===== src/rtl/eth_regbank_pkg.sv =====
// ============================================================================
// Module      : eth_regbank_pkg
// Description : Shared access-mode encodings for the Ethernet MAC register bank.
// Revision    : 1.0 - initial release
// ============================================================================
`default_nettype none

package eth_regbank_pkg;

    typedef enum logic [1:0] {
        ETH_RB_RW  = 2'd0,
        ETH_RB_RO  = 2'd1,
        ETH_RB_W1C = 2'd2,
        ETH_RB_RC  = 2'd3
    } eth_rb_mode_e;

endpackage

`default_nettype wire


===== src/rtl/eth_regbank_cell.sv =====
// ============================================================================
// Module      : eth_regbank_cell
// Description : One control/status register with byte-lane writes and a
//               per-instance access mode (RW, RO, W1C, RC).
// Revision    : 1.0 - initial release
// ============================================================================
`default_nettype none

module eth_regbank_cell
    import eth_regbank_pkg::*;
#(
    parameter int               WIDTH       = 32,
    parameter logic [WIDTH-1:0] RESET_VALUE = '0,
    parameter logic [1:0]       MODE        = ETH_RB_RW
) (
    input  logic                 clk,
    input  logic                 rst_n,
    input  logic                 i_sync_reset,
    input  logic                 i_wr_en,
    input  logic                 i_rd_clr,
    input  logic [WIDTH-1:0]     i_data,
    input  logic [WIDTH/8-1:0]   i_byte_en,
    input  logic [WIDTH-1:0]     i_hw,
    output logic [WIDTH-1:0]     o_value
);

    localparam int NUM_BYTES = WIDTH / 8;

    logic [WIDTH-1:0] w_wr_mask;
    logic [WIDTH-1:0] w_value_d;
    logic [WIDTH-1:0] r_value_q;

    always_comb begin
        w_wr_mask = '0;
        for (int b = 0; b < NUM_BYTES; b++) begin
            w_wr_mask[b*8 +: 8] = {8{i_byte_en[b] & i_wr_en}};
        end
    end

    // Hardware set is OR-ed in last so it wins over a same-cycle clear.
    always_comb begin
        w_value_d = r_value_q;
        if (i_sync_reset) begin
            w_value_d = RESET_VALUE;
        end else begin
            case (MODE)
                ETH_RB_RW:  w_value_d = (r_value_q & ~w_wr_mask) | (i_data & w_wr_mask);
                ETH_RB_RO:  w_value_d = i_hw;
                ETH_RB_W1C: w_value_d = (r_value_q & ~(i_data & w_wr_mask)) | i_hw;
                default:    w_value_d = (i_rd_clr ? '0 : r_value_q) | i_hw;
            endcase
        end
    end

    always_ff @(posedge clk or negedge rst_n) begin
        if (!rst_n) begin
            r_value_q <= RESET_VALUE;
        end else begin
            r_value_q <= w_value_d;
        end
    end

    assign o_value = r_value_q;

endmodule

`default_nettype wire


===== src/rtl/eth_regbank.sv =====
// ============================================================================
// Module      : eth_regbank
// Description : Parametrised CSR bank: address decode, registered reads with
//               valid/error strobes, and NUM_REGS mode-configurable cells.
// Revision    : 1.0 - initial release
// ============================================================================
`default_nettype none

module eth_regbank
    import eth_regbank_pkg::*;
#(
    parameter int                        WIDTH       = 32,
    parameter int                        NUM_REGS    = 8,
    parameter int                        ADDR_W      = 3,
    parameter logic [NUM_REGS*WIDTH-1:0] RESET_VALUE = '0,
    parameter logic [2*NUM_REGS-1:0]     MODE        = '0
) (
    input  logic                        Clk,
    input  logic                        Resetn,
    input  logic                        SyncReset,
    input  logic [ADDR_W-1:0]           Addr,
    input  logic [WIDTH-1:0]            DataIn,
    input  logic [WIDTH/8-1:0]          ByteEn,
    input  logic                        Write,
    input  logic                        Read,
    input  logic [NUM_REGS*WIDTH-1:0]   HwIn,
    output logic [WIDTH-1:0]            DataOut,
    output logic                        ReadValid,
    output logic                        AddrErr,
    output logic [NUM_REGS*WIDTH-1:0]   RegOut
);

    logic                w_in_range;
    logic [NUM_REGS-1:0] w_wr_sel;
    logic [NUM_REGS-1:0] w_rd_sel;
    logic [WIDTH-1:0]    w_rd_data;
    logic [WIDTH-1:0]    w_cell_value [NUM_REGS];

    logic [WIDTH-1:0]    w_data_out_d;
    logic                w_read_valid_d;
    logic                w_addr_err_d;
    logic [WIDTH-1:0]    r_data_out_q;
    logic                r_read_valid_q;
    logic                r_addr_err_q;

    // Out-of-range addresses match no cell, so the read mux yields zero.
    always_comb begin
        w_in_range = (int'(Addr) < NUM_REGS);
        w_wr_sel   = '0;
        w_rd_sel   = '0;
        w_rd_data  = '0;
        for (int i = 0; i < NUM_REGS; i++) begin
            if (int'(Addr) == i) begin
                w_wr_sel[i] = Write;
                w_rd_sel[i] = Read;
                w_rd_data   = w_cell_value[i];
            end
        end
    end

    for (genvar gi = 0; gi < NUM_REGS; gi++) begin : g_cell
        eth_regbank_cell #(
            .WIDTH       (WIDTH),
            .RESET_VALUE (RESET_VALUE[gi*WIDTH +: WIDTH]),
            .MODE        (MODE[2*gi +: 2])
        ) u_cell (
            .clk          (Clk),
            .rst_n        (Resetn),
            .i_sync_reset (SyncReset),
            .i_wr_en      (w_wr_sel[gi]),
            .i_rd_clr     (w_rd_sel[gi]),
            .i_data       (DataIn),
            .i_byte_en    (ByteEn),
            .i_hw         (HwIn[gi*WIDTH +: WIDTH]),
            .o_value      (w_cell_value[gi])
        );

        assign RegOut[gi*WIDTH +: WIDTH] = w_cell_value[gi];
    end

    always_comb begin
        w_data_out_d   = r_data_out_q;
        w_read_valid_d = 1'b0;
        w_addr_err_d   = 1'b0;
        if (SyncReset) begin
            w_data_out_d = '0;
        end else begin
            w_read_valid_d = Read;
            w_addr_err_d   = (Read | Write) & ~w_in_range;
            if (Read) begin
                w_data_out_d = w_rd_data;
            end
        end
    end

    always_ff @(posedge Clk or negedge Resetn) begin
        if (!Resetn) begin
            r_data_out_q   <= '0;
            r_read_valid_q <= 1'b0;
            r_addr_err_q   <= 1'b0;
        end else begin
            r_data_out_q   <= w_data_out_d;
            r_read_valid_q <= w_read_valid_d;
            r_addr_err_q   <= w_addr_err_d;
        end
    end

    assign DataOut   = r_data_out_q;
    assign ReadValid = r_read_valid_q;
    assign AddrErr   = r_addr_err_q;

endmodule

`default_nettype wire


===== config.mk =====
export PLATFORM = asap7
export DESIGN_NAME = eth_regbank
export DESIGN_NICKNAME = d
export VERILOG_FILES = /design/src/rtl/eth_regbank_pkg.sv /design/src/rtl/eth_regbank_cell.sv /design/src/rtl/eth_regbank.sv
export SDC_FILE = /design/constraint.sdc
export NUM_CORES = 1
export LEC_CHECK = 0
export ABC_AREA = 1
export CAP_MARGIN = 15
export CORE_ASPECT_RATIO = 0.8
export CORE_MARGIN = 1
export CORE_UTILIZATION = 45
export CORNER = WC
export CTS_CLUSTER_SIZE = 16
export DETAILED_ROUTE_END_ITERATION = 10
export DONT_BUFFER_PORTS = 1
export PLACE_DENSITY = 0.61
export SETUP_SLACK_MARGIN = 10.0
export SYNTH_ARGS = -nofsm -noshare
export SYNTH_HDL_FRONTEND = slang
export SYNTH_SLANG_ARGS = --single-unit

===== constraint.sdc =====
# times in ps, capacitances in fF
create_clock -name Clk -period 390 [get_ports Clk]
set_clock_uncertainty 5 [all_clocks]
set_input_delay 78 -clock Clk [delete_from_list [all_inputs] [get_ports Clk]]
set_output_delay 78 -clock Clk [all_outputs]
set_load 10 [all_outputs]

==> impl_metrics.csv, run 1 <==
group,metric,value,unit
power,leakage,5265,nW
timing,rsz0062_at_grt,"yes",
drt,routedWlPerCell,2.593,um
finish,syn_to_final_growth,36.66,%
global_route,grt_pass1_vias,17336,
finish,final_util,62.06,%
setup_path,path_class,"flop to output pin",
setup_path,crit_arrival,309,ps
power,finalPower,1.306,mW
drt,m3_length,3376,um
drt,drc,0,
synth,syn_inst,1774,
synth,ys_top_cells_by_area,"DFFASRHQNx1 43%, AOI21x1 11%, OA21x2 9.2%",
run_status,status,"finished with violations",
placed_design,post-place-ws,6.893,ps
timing,setup_viol,1,
drt,ant_nets,0,
clocking,clockBufferDepth,3,
timing,fin_ws,-1.978,ps
timing,whs,10.92,ps
finish,fillers,2699,
timing,drv_slew,0,
timing,worstMarginPinSlew,286.7,ps
synth,avgSynthCellArea,0.1426,um^2
timing,period_minus_slack,392.0,ps
power,p_per_area,3777,nW/um^2
drt,wl,7399,um
synth,yosysUniqueCellTypes,26,
finish,drive_gt1_share,47.80,%
setup_path,crit_path_end_kind,"output pin",
timing,post-route-period-util,100.5,%
clocking,clk_pin_slew,21,ps
die,std_cell_rows,78,
hold_path,hold_path.class,"input port to flop",
clocking,cts_buffers,22,
timing,clock.fmax,2.551,GHz
die,die_height,23.21,um
drt,dr.max_layer_used,"M6",
clocking,cts_tree,"built",
clocking,clock-sinks,289,
finish,nets,2956,
clocking,cts_root_buf,"BUFx8",
synth,netlist.area_leader.share,43.30,%
drt,first_iter_violations,394,
placed_design,routabilityCongestion,0.5765,
synth,synth_seq_cells,289,
synth,yosysWarnings,1,
clocking,cts_max_level,1,
setup_path,crit_fanout,2,
power,ir_drop,3.244,mV
die,die_area,661.7,um^2
die,pin_count,590,
global_route,track_usage,12.93,%
drt,vias,20423,
global_route,grt_overflow,0,
timing,hold_viol,0,
power,power.switching,479.1,uW
synth,yosysTopAreaCell,"DFFASRHQNx1",
synth,ys_seq_area_share,43.30,%
synth,syn_area,253.0,um^2
power,switching_share,36.68,%
drt,m2_length,2617,um
die,initial_core_util,45.41,%
finish,ff_latch_area,109.6,um^2
power,pwr-share-comb,25.2,%
finish,antenna_cells,0,
global_route,grt_max_degree,108,
drt,avgViaCountPerCell,7.158,
timing,slew_headroom,10.40,%
die,die_x,28.51,um
placed_design,place_hpwl,4981,um
drt,m4_length,1195,um
run,drv_cap,0,
run_status,violations,"setup timing",
placed_design,io_buffer_count,0,
synth,synth-async-reset-ratio,100.0,%
synth,synthTopCellsByCount,"355 x INVx1, 289 x DFFASRHQNx1, 228 x AOI21x1, 228 x OA21x2, 128 x NAND3x1",
die,fp.coreArea,557.2,um^2
synth,yosys.cell_count.top_type,"INVx1",
power,internal_power,821.9,uW
setup_path,crit_path_start_kind,"flop",
clocking,clock_latency,131,ps
finish,multi_input_area,114.3,um^2
global_route,grt_pass1_wl,10610,um
synth,synthFlopType,"DFFASRHQNx1",
power,clkPwrFrac,42.5,%
setup_path,crit_required,307,ps
power,p_seq_share,32.3,%
drt,dr.pass1.iters,4,
-- stage by stage --
step / std cells / setup TNS (ps) / instance area (um^2)
after global routing: 2853 / -196.8 / 345.8
after global placement: 2451 / 0 / 287.5
after CTS: 2658 / -20.65 / 330.8
after detailed placement: 2451 / 0 / 287.5
after floorplan: 2062 / 0 / 266.6
final: 2853 / -1.978 / 345.8
-- worst max-delay path, stage by stage (launching register included) --
cell and delay, ps:
DFFASRHQNx1 104, INVx2 31, BUFx6f 41
-- cells in the final DEF, fill, tap and decap left out, types with 72 or more instances in the layout --
cell and instances:
NAND2x1 96, OA21x2 228, AOI21x1 228, DFFASRHQNx1 289, INVx1 72, NAND3x1 128, TIEHIx1 289, BUFx6f 285
BUFx2 393, INVx2 256
-- final cells by class --
class	instances	share of cell area, %
repair buffers	721	21.89
multi-input cells	973	33.05
clock buffers	24	2.058
well taps	196	1.653
tie cells	290	3.668
inverters	359	5.903
flip-flops and latches	289	31.68
clock inverters	1	0.1012
-- power by group through the flow --
stage               combinational, mW  clock [mW]  sequential, mW
floorplan                       0.223           0           0.426
global placement                0.268           0           0.427
detailed placement              0.270           0           0.427
CTS                             0.313       0.557           0.421
global route                    0.341       0.581           0.422
finish                          0.329       0.556           0.422
-- state kept, by name, indices dropped and copies added (netlist names) --
| register | cells |
|---|---|
| DataOut | 32 |
| ReadValid | 1 |
| g_cell.u_cell.o_value | 256 |
-- routing by layer --
layer	up-vias	GRT usage (%)
M5	2	2.023
M6	0	0.1011
M7	-	0
M2	11345	31.72
M4	199	5.445
M3	1692	24.48
M1	7185	-
-- path summary, 6_finish.rpt --
check | startpoint | end | slack [ps] | cells past startpoint
max | g_cell[6].u_cell.o_value[4]$_DFF_PN0_ | RegOut[196] | -2 | 2
min reg2reg | DataOut[1]$_DFFE_PN0P_ | DataOut[1]$_DFFE_PN0P_ | 102 | 2
min in group asynchronous | Resetn | DataOut[24]$_DFFE_PN0P_ | 17 | 3
min | ByteEn[3] | g_cell[0].u_cell.o_value[30]$_DFF_PN0_ | 11 | 4
max reg2reg | g_cell[5].u_cell.o_value[11]$_DFF_PN0_ | DataOut[11]$_DFFE_PN0P_ | 56 | 7
max in group asynchronous | Resetn | DataOut[0]$_DFFE_PN0P_ | 276 | 3
-- repair_timing --
action / in CTS / in global routing
hold buffers: 7 / 0
setup endpoints to repair: 289 / 265
setup buffers: 175 / 195
pin swaps: 0 / 0
endpoints found under the hold margin: 178 / 0
-- cell families (layout without fill, tap and decap cells) --
family / after synthesis / in the layout / share of synthesized area, %
other: 2 / 290 / 0.03457
buffers and inverters: 510 / 1105 / 11.58
AND/OR/NAND/NOR: 361 / 361 / 17.18
AO/OA/AOI/OAI: 612 / 612 / 27.91
flip-flops: 289 / 289 / 43.30
Power figures use the tool's default switching activity.
==> run 2, diff against run 1 <==
- GPL_ROUTABILITY_DRIVEN: default -> 0
- PLACE_DENSITY: 0.61 -> 0.59
- clock period: 390 -> 480 ps (I/O delays scaled with it)
==> impl_metrics.csv, run 2 (synthesized netlist as in run 1, its figures left out) <==
group,metric,value,unit
run_status,status,"finished clean",
drt,m2_length,2691,um
drt,vias,17606,
setup_path,crit_buf_inv,1,
setup_path,crit_path_end_kind,"output pin",
finish,antenna_cells,0,
setup_path,crit_path_start_kind,"flop",
finish,fillers,2976,
finish,syn_to_final_growth,12.32,%
drt,drc,0,
timing,finalSetupTns,0,ps
setup_path,crit_slowest_cell,"INVx1",
drt,dr.pass1.iters,4,
clocking,clk_pin_slew,21,ps
drt,m4_length,1006,um
clocking,cts_root_buf,"BUFx8",
finish,largest_reg_flops,256,
timing,drv_slew,0,
run,drv_cap,0,
global_route,grt_pass1_wl,9924,um
timing,worstMarginPinSlew,311.2,ps
setup_path,critPathTopFamily,"buffers and inverters",
hold_path,hold_path_startpoint,"Addr[2]",
clocking,cts_buffers,22,
drt,m3_length,2972,um
timing,post-route-period-util,91.96,%
setup_path,crit_required,379,ps
power,finalPower,1.010,mW
die,fp.coreArea,557.2,um^2
setup_path,crit_chain,"INVx1",
setup_path,startpoint,"g_cell[6].u_cell.o_value[12]$_DFF_PN0_",
timing,hold_viol,0,
drt,routedWlPerCell,2.917,um
finish,drive_gt1_share,22.69,%
finish,final_cell_mix,"354 x INVx1, 289 x DFFASRHQNx1, 289 x TIEHIx1, 228 x AOI21x1, 228 x OA21x2",
setup_path,r2r_start,"g_cell[1].u_cell.o_value[31]$_DFF_PN0_",
finish,final_util,51.00,%
hold_path,hold_path.class,"input port to flop",
timing,rsz0062_at_grt,"no",
placed_design,io_buffer_count,0,
clocking,clock-sinks,289,
clocking,cts_max_level,1,
global_route,grt_pass1_vias,15456,
die,std_cell_rows,78,
placed_design,place_hpwl,4774,um
timing,clock.fmax,2.265,GHz
drt,first_iter_violations,272,
clocking,cts_tree,"built",
drt,avgViaCountPerCell,7.460,
drt,ant_nets,0,
power,leakage,2843,nW
setup_path,crit_arrival,340,ps
finish,nets,2463,
clocking,clock_latency,133,ps
power,ir_drop,2.599,mV
die,die_x,28.51,um
power,p_per_area,3552,nW/um^2
finish,mostFrequentLayoutCell,"INVx1",
die,die_area,661.7,um^2
die,initial_core_util,45.41,%
global_route,grt_max_degree,198,
setup_path,crit_fanout,2,
die,pin_count,590,
timing,setup_viol,0,
global_route,grt_overflow,0,
setup_path,crit_path_max_incr_delay,103,ps
timing,slew_headroom,2.751,%
die,die_height,23.21,um
timing,period_minus_slack,441.4,ps
drt,wl,6883,um
setup_path,path_class,"flop to output pin",
global_route,track_usage,12.22,%
clocking,clockBufferDepth,3,
## run 2: changes by cell type in the layout (fill, tap and decap cells not counted), sizes merged
cell / delta
INV: +1
BUF: -493
CKINVDC: -1
## run 2: layout make-up
type	count	area [um^2]	share of cell area [%]
clock inverters	1	0.1895	0.06669
inverters	359	15.89	5.592
repair buffers	228	19.06	6.705
tie cells	290	12.68	4.463
clock buffers	24	7.013	2.468
flip-flops and latches	289	109.6	38.55
well taps	196	5.715	2.011
multi-input cells	973	114.1	40.15
## run 2: timing repair
action                    CTS  global route
setup buffers               0             0
hold endpoints to repair  246            24
hold buffers               11             1
## run 2: per-layer routing
layer | GRT usage, % | share of wire, %
M2 | 29.46 | 39
M3 | 22.22 | 43
M4 | 6.957 | 15
M5 | 1.864 | 3.1
M6 | 0 | 0
M7 | 0 | 0
## run 2: path summary, 6_finish.rpt
check / endpoint / slack (ps) / cells after the start
max in group asynchronous: g_cell[6].u_cell.o_value[6]$_DFF_PN0_ / 207 / 5
hold / removal: DataOut[5]$_DFFE_PN0P_ / 19 / 4
hold reg to reg: DataOut[31]$_DFFE_PN0P_ / 91 / 2
setup reg to reg: DataOut[31]$_DFFE_PN0P_ / 139 / 5
min in group asynchronous: g_cell[0].u_cell.o_value[16]$_DFF_PN0_ / 22 / 4
setup / recovery: RegOut[204] / 39 / 1
## run 2: stage by stage
step                setup slack [ps]  hold slack [ps]  area (um^2)  instances
detailed placement             23.48            62.88        274.7       2320
global route                   22.73            11.34        284.2       2360
global placement               24.79            62.87        274.7       2320
finish                         38.58            18.95        284.2       2360
floorplan                      62.17            62.75        265.6       2062
CTS                            34.88           0.8948        282.8       2356
## run 2: report_power, final
group	internal [mW]	switching [mW]	total (mW)
combinational	0.0516	0.167	0.221
sequential	0.334	0.00544	0.340
clock	0.244	0.205	0.449
total	0.630	0.377	1.01
## run 2: tightest hold or removal path, stage by stage
cell	delay (ps)
NAND3x1	23
NAND3x1	18
NOR3x1	20
OAI21x1	15
==> run 3, diff against run 2 <==
- ABC_AREA: 1 -> default
==> impl_metrics.csv, run 3 <==
group,metric,value,unit
drt,m4_length,1155,um
setup_path,r2r_start,"g_cell[4].u_cell.o_value[22]$_DFF_PN0_",
clocking,cts_root_buf,"BUFx8",
global_route,grt_pass1_vias,15548,
synth,synthFlopType,"DFFASRHQNx1",
setup_path,crit_slowest_cell,"DFFASRHQNx1",
finish,largest_reg_flops,256,
synth,synth-async-reset-ratio,100.0,%
global_route,grt_overflow,0,
finish,ff_latch_area,109.6,um^2
clocking,clockBufferDepth,3,
finish,nets,2373,
timing,period_minus_slack,452.8,ps
die,die_height,23.52,um
finish,fin_area,264.8,um^2
setup_path,crit_arrival,352,ps
setup_path,worst-r2r-cell-count,4,
synth,syn_inst,1936,
die,std_cell_rows,79,
clocking,cts_max_level,1,
finish,syn_to_final_growth,1.623,%
synth,yosys.cell_count.top_type,"INVx1",
synth,yosysTopAreaCell,"DFFASRHQNx1",
timing,hold_viol,0,
global_route,track_usage,11.83,%
clocking,cts_tree,"built",
die,die_area,679.9,um^2
timing,slew_headroom,16.14,%
drt,dr.pass1.iters,4,
die,pin_count,590,
timing,post-route-period-util,94.34,%
drt,ant_nets,0,
global_route,grt_pass1_wl,10010,um
clocking,clock_latency,132,ps
finish,mostFrequentLayoutCell,"INVx1",
synth,synth_seq_cells,289,
placed_design,io_buffer_count,0,
timing,drv_slew,0,
clocking,clk_pin_slew,20,ps
synth,netlist.area_leader.share,42.04,%
die,initial_core_util,45.52,%
clocking,clock-sinks,289,
run,drv_cap,0,
finish,antenna_cells,0,
drt,wl,6982,um
finish,drive_gt1_share,32.30,%
finish,fillers,2908,
synth,syn_area,260.6,um^2
power,leakage,2982,nW
drt,m2_length,2653,um
synth,avgSynthCellArea,0.1346,um^2
setup_path,crit_chain,"INVx1",
setup_path,crit_buf_inv,1,
drt,avgViaCountPerCell,8.062,
finish,final_cell_mix,"295 x INVx1, 289 x DFFASRHQNx1, 289 x TIEHIx1, 274 x OA211x2, 234 x NAND2x1",
setup_path,critPathTopFamily,"flip-flops",
synth,ys_top_cells_by_area,"DFFASRHQNx1 42%, OA211x2 12%, NAND2x1 7.9%",
run_status,status,"finished clean",
timing,clock.fmax,2.208,GHz
setup_path,crit_path_end_kind,"output pin",
setup_path,path_class,"flop to output pin",
die,die_x,28.90,um
hold_path,hold_path.class,"input port to async pin",
timing,fin_ws,27.15,ps
synth,yosysUniqueCellTypes,37,
drt,routedWlPerCell,3.073,um
die,fp.coreArea,572.5,um^2
drt,first_iter_violations,406,
timing,rsz0062_at_grt,"no",
synth,ys_seq_area_share,42.04,%
timing,finalSetupTns,0,ps
power,p_per_area,3764,nW/um^2
power,ir_drop,2.941,mV
setup_path,crit_path_start_kind,"flop",
setup_path,crit_path_max_incr_delay,119,ps
setup_path,crit_required,379,ps
timing,setup_viol,0,
drt,m3_length,2979,um
synth,synthTopCellsByCount,"297 x INVx1, 289 x DFFASRHQNx1, 274 x OA211x2, 234 x NAND2x1, 209 x BUFx2",
setup_path,r2r_setup_slack,137,ps
placed_design,place_hpwl,4764,um
synth,yosysWarnings,1,
clocking,cts_setup_buffers,0,
setup_path,r2r_end,"DataOut[22]$_DFFE_PN0P_",
clocking,cts_buffers,22,
finish,multi_input_area,97.90,um^2
placed_design,placed_area,254.3,um^2
drt,drc,0,
timing,worstMarginPinSlew,268.3,ps
global_route,grt_max_degree,104,
setup_path,crit_fanout,3,
drt,vias,18316,
placed_design,post-place-ws,17.51,ps
-- run 3: final cells by class --
cell class | count | area share [%]
flip-flops and latches | 289 | 41.37
multi-input cells | 938 | 36.97
repair buffers | 233 | 6.844
inverters | 299 | 5.021
tie cells | 290 | 4.790
clock buffers | 24 | 2.687
well taps | 198 | 2.180
clock inverters | 1 | 0.1321
-- run 3: worst max-delay path by stage --
stage	from	end	slack (ps)	cells past startpoint
5_1_grt	g_cell[2].u_cell.o_value[23]$_DFF_PN0_	RegOut[87]	17	1
3_5_place_dp	Addr[0]	g_cell[5].u_cell.o_value[3]$_DFF_PN0_	18	6
3_3_place_gp	Addr[0]	g_cell[5].u_cell.o_value[7]$_DFF_PN0_	22	6
2_1_floorplan	Addr[1]	g_cell[0].u_cell.o_value[14]$_DFF_PN0_	60	8
4_1_cts	g_cell[2].u_cell.o_value[23]$_DFF_PN0_	RegOut[87]	26	1
6_report	g_cell[2].u_cell.o_value[23]$_DFF_PN0_	RegOut[87]	27	1
-- run 3: cell families (layout without fill, tap and decap cells) --
group                  after synthesis  after routing  share of synthesized area (%)
other                                2            290                        0.03357
AND/OR/NAND/NOR                    368            368                          12.77
buffers and inverters              707            557                          20.35
AO/OA/AOI/OAI                      570            570                          24.80
flip-flops                         289            289                          42.04
-- run 3: where the power goes --
part | switching [mW] | internal (mW) | total [mW]
Sequential | 0.0107 | 0.335 | 0.347
Combinational | 0.139 | 0.0568 | 0.198
Clock | 0.204 | 0.248 | 0.452
-- run 3: tightest hold or removal path, cell delays in order --
cell and delay [ps]:
BUFx2 19, BUFx2 27, BUFx24 37
-- run 3: routing by layer --
layer | share of wire (%) | global-route usage, %
M3 | 43 | 20.84
M2 | 38 | 30.48
M4 | 17 | 5.660
M6 | 0 | 0
M5 | 2.8 | 1.850
M7 | 0 | 0
-- run 3: through the flow --
stage | hold slack (ps) | total power, mW | instances | utilization, %
after detailed placement | 94.33 | 0.5387 | 2207 | 44.43
final | 14.09 | 0.9967 | 2272 | 46.26
after global routing | 8.354 | 1.027 | 2272 | 46.26
after CTS | 10.41 | 1.001 | 2272 | 46.26
after floorplan | 62.75 | 0.5350 | 2224 | -
after global placement | 95.48 | 0.5380 | 2207 | 44.43
-- run 3: repair_timing --
item,in CTS,in global routing
hold endpoints to repair,322,0
endpoints found under the setup margin,0,0
hold buffers,40,0
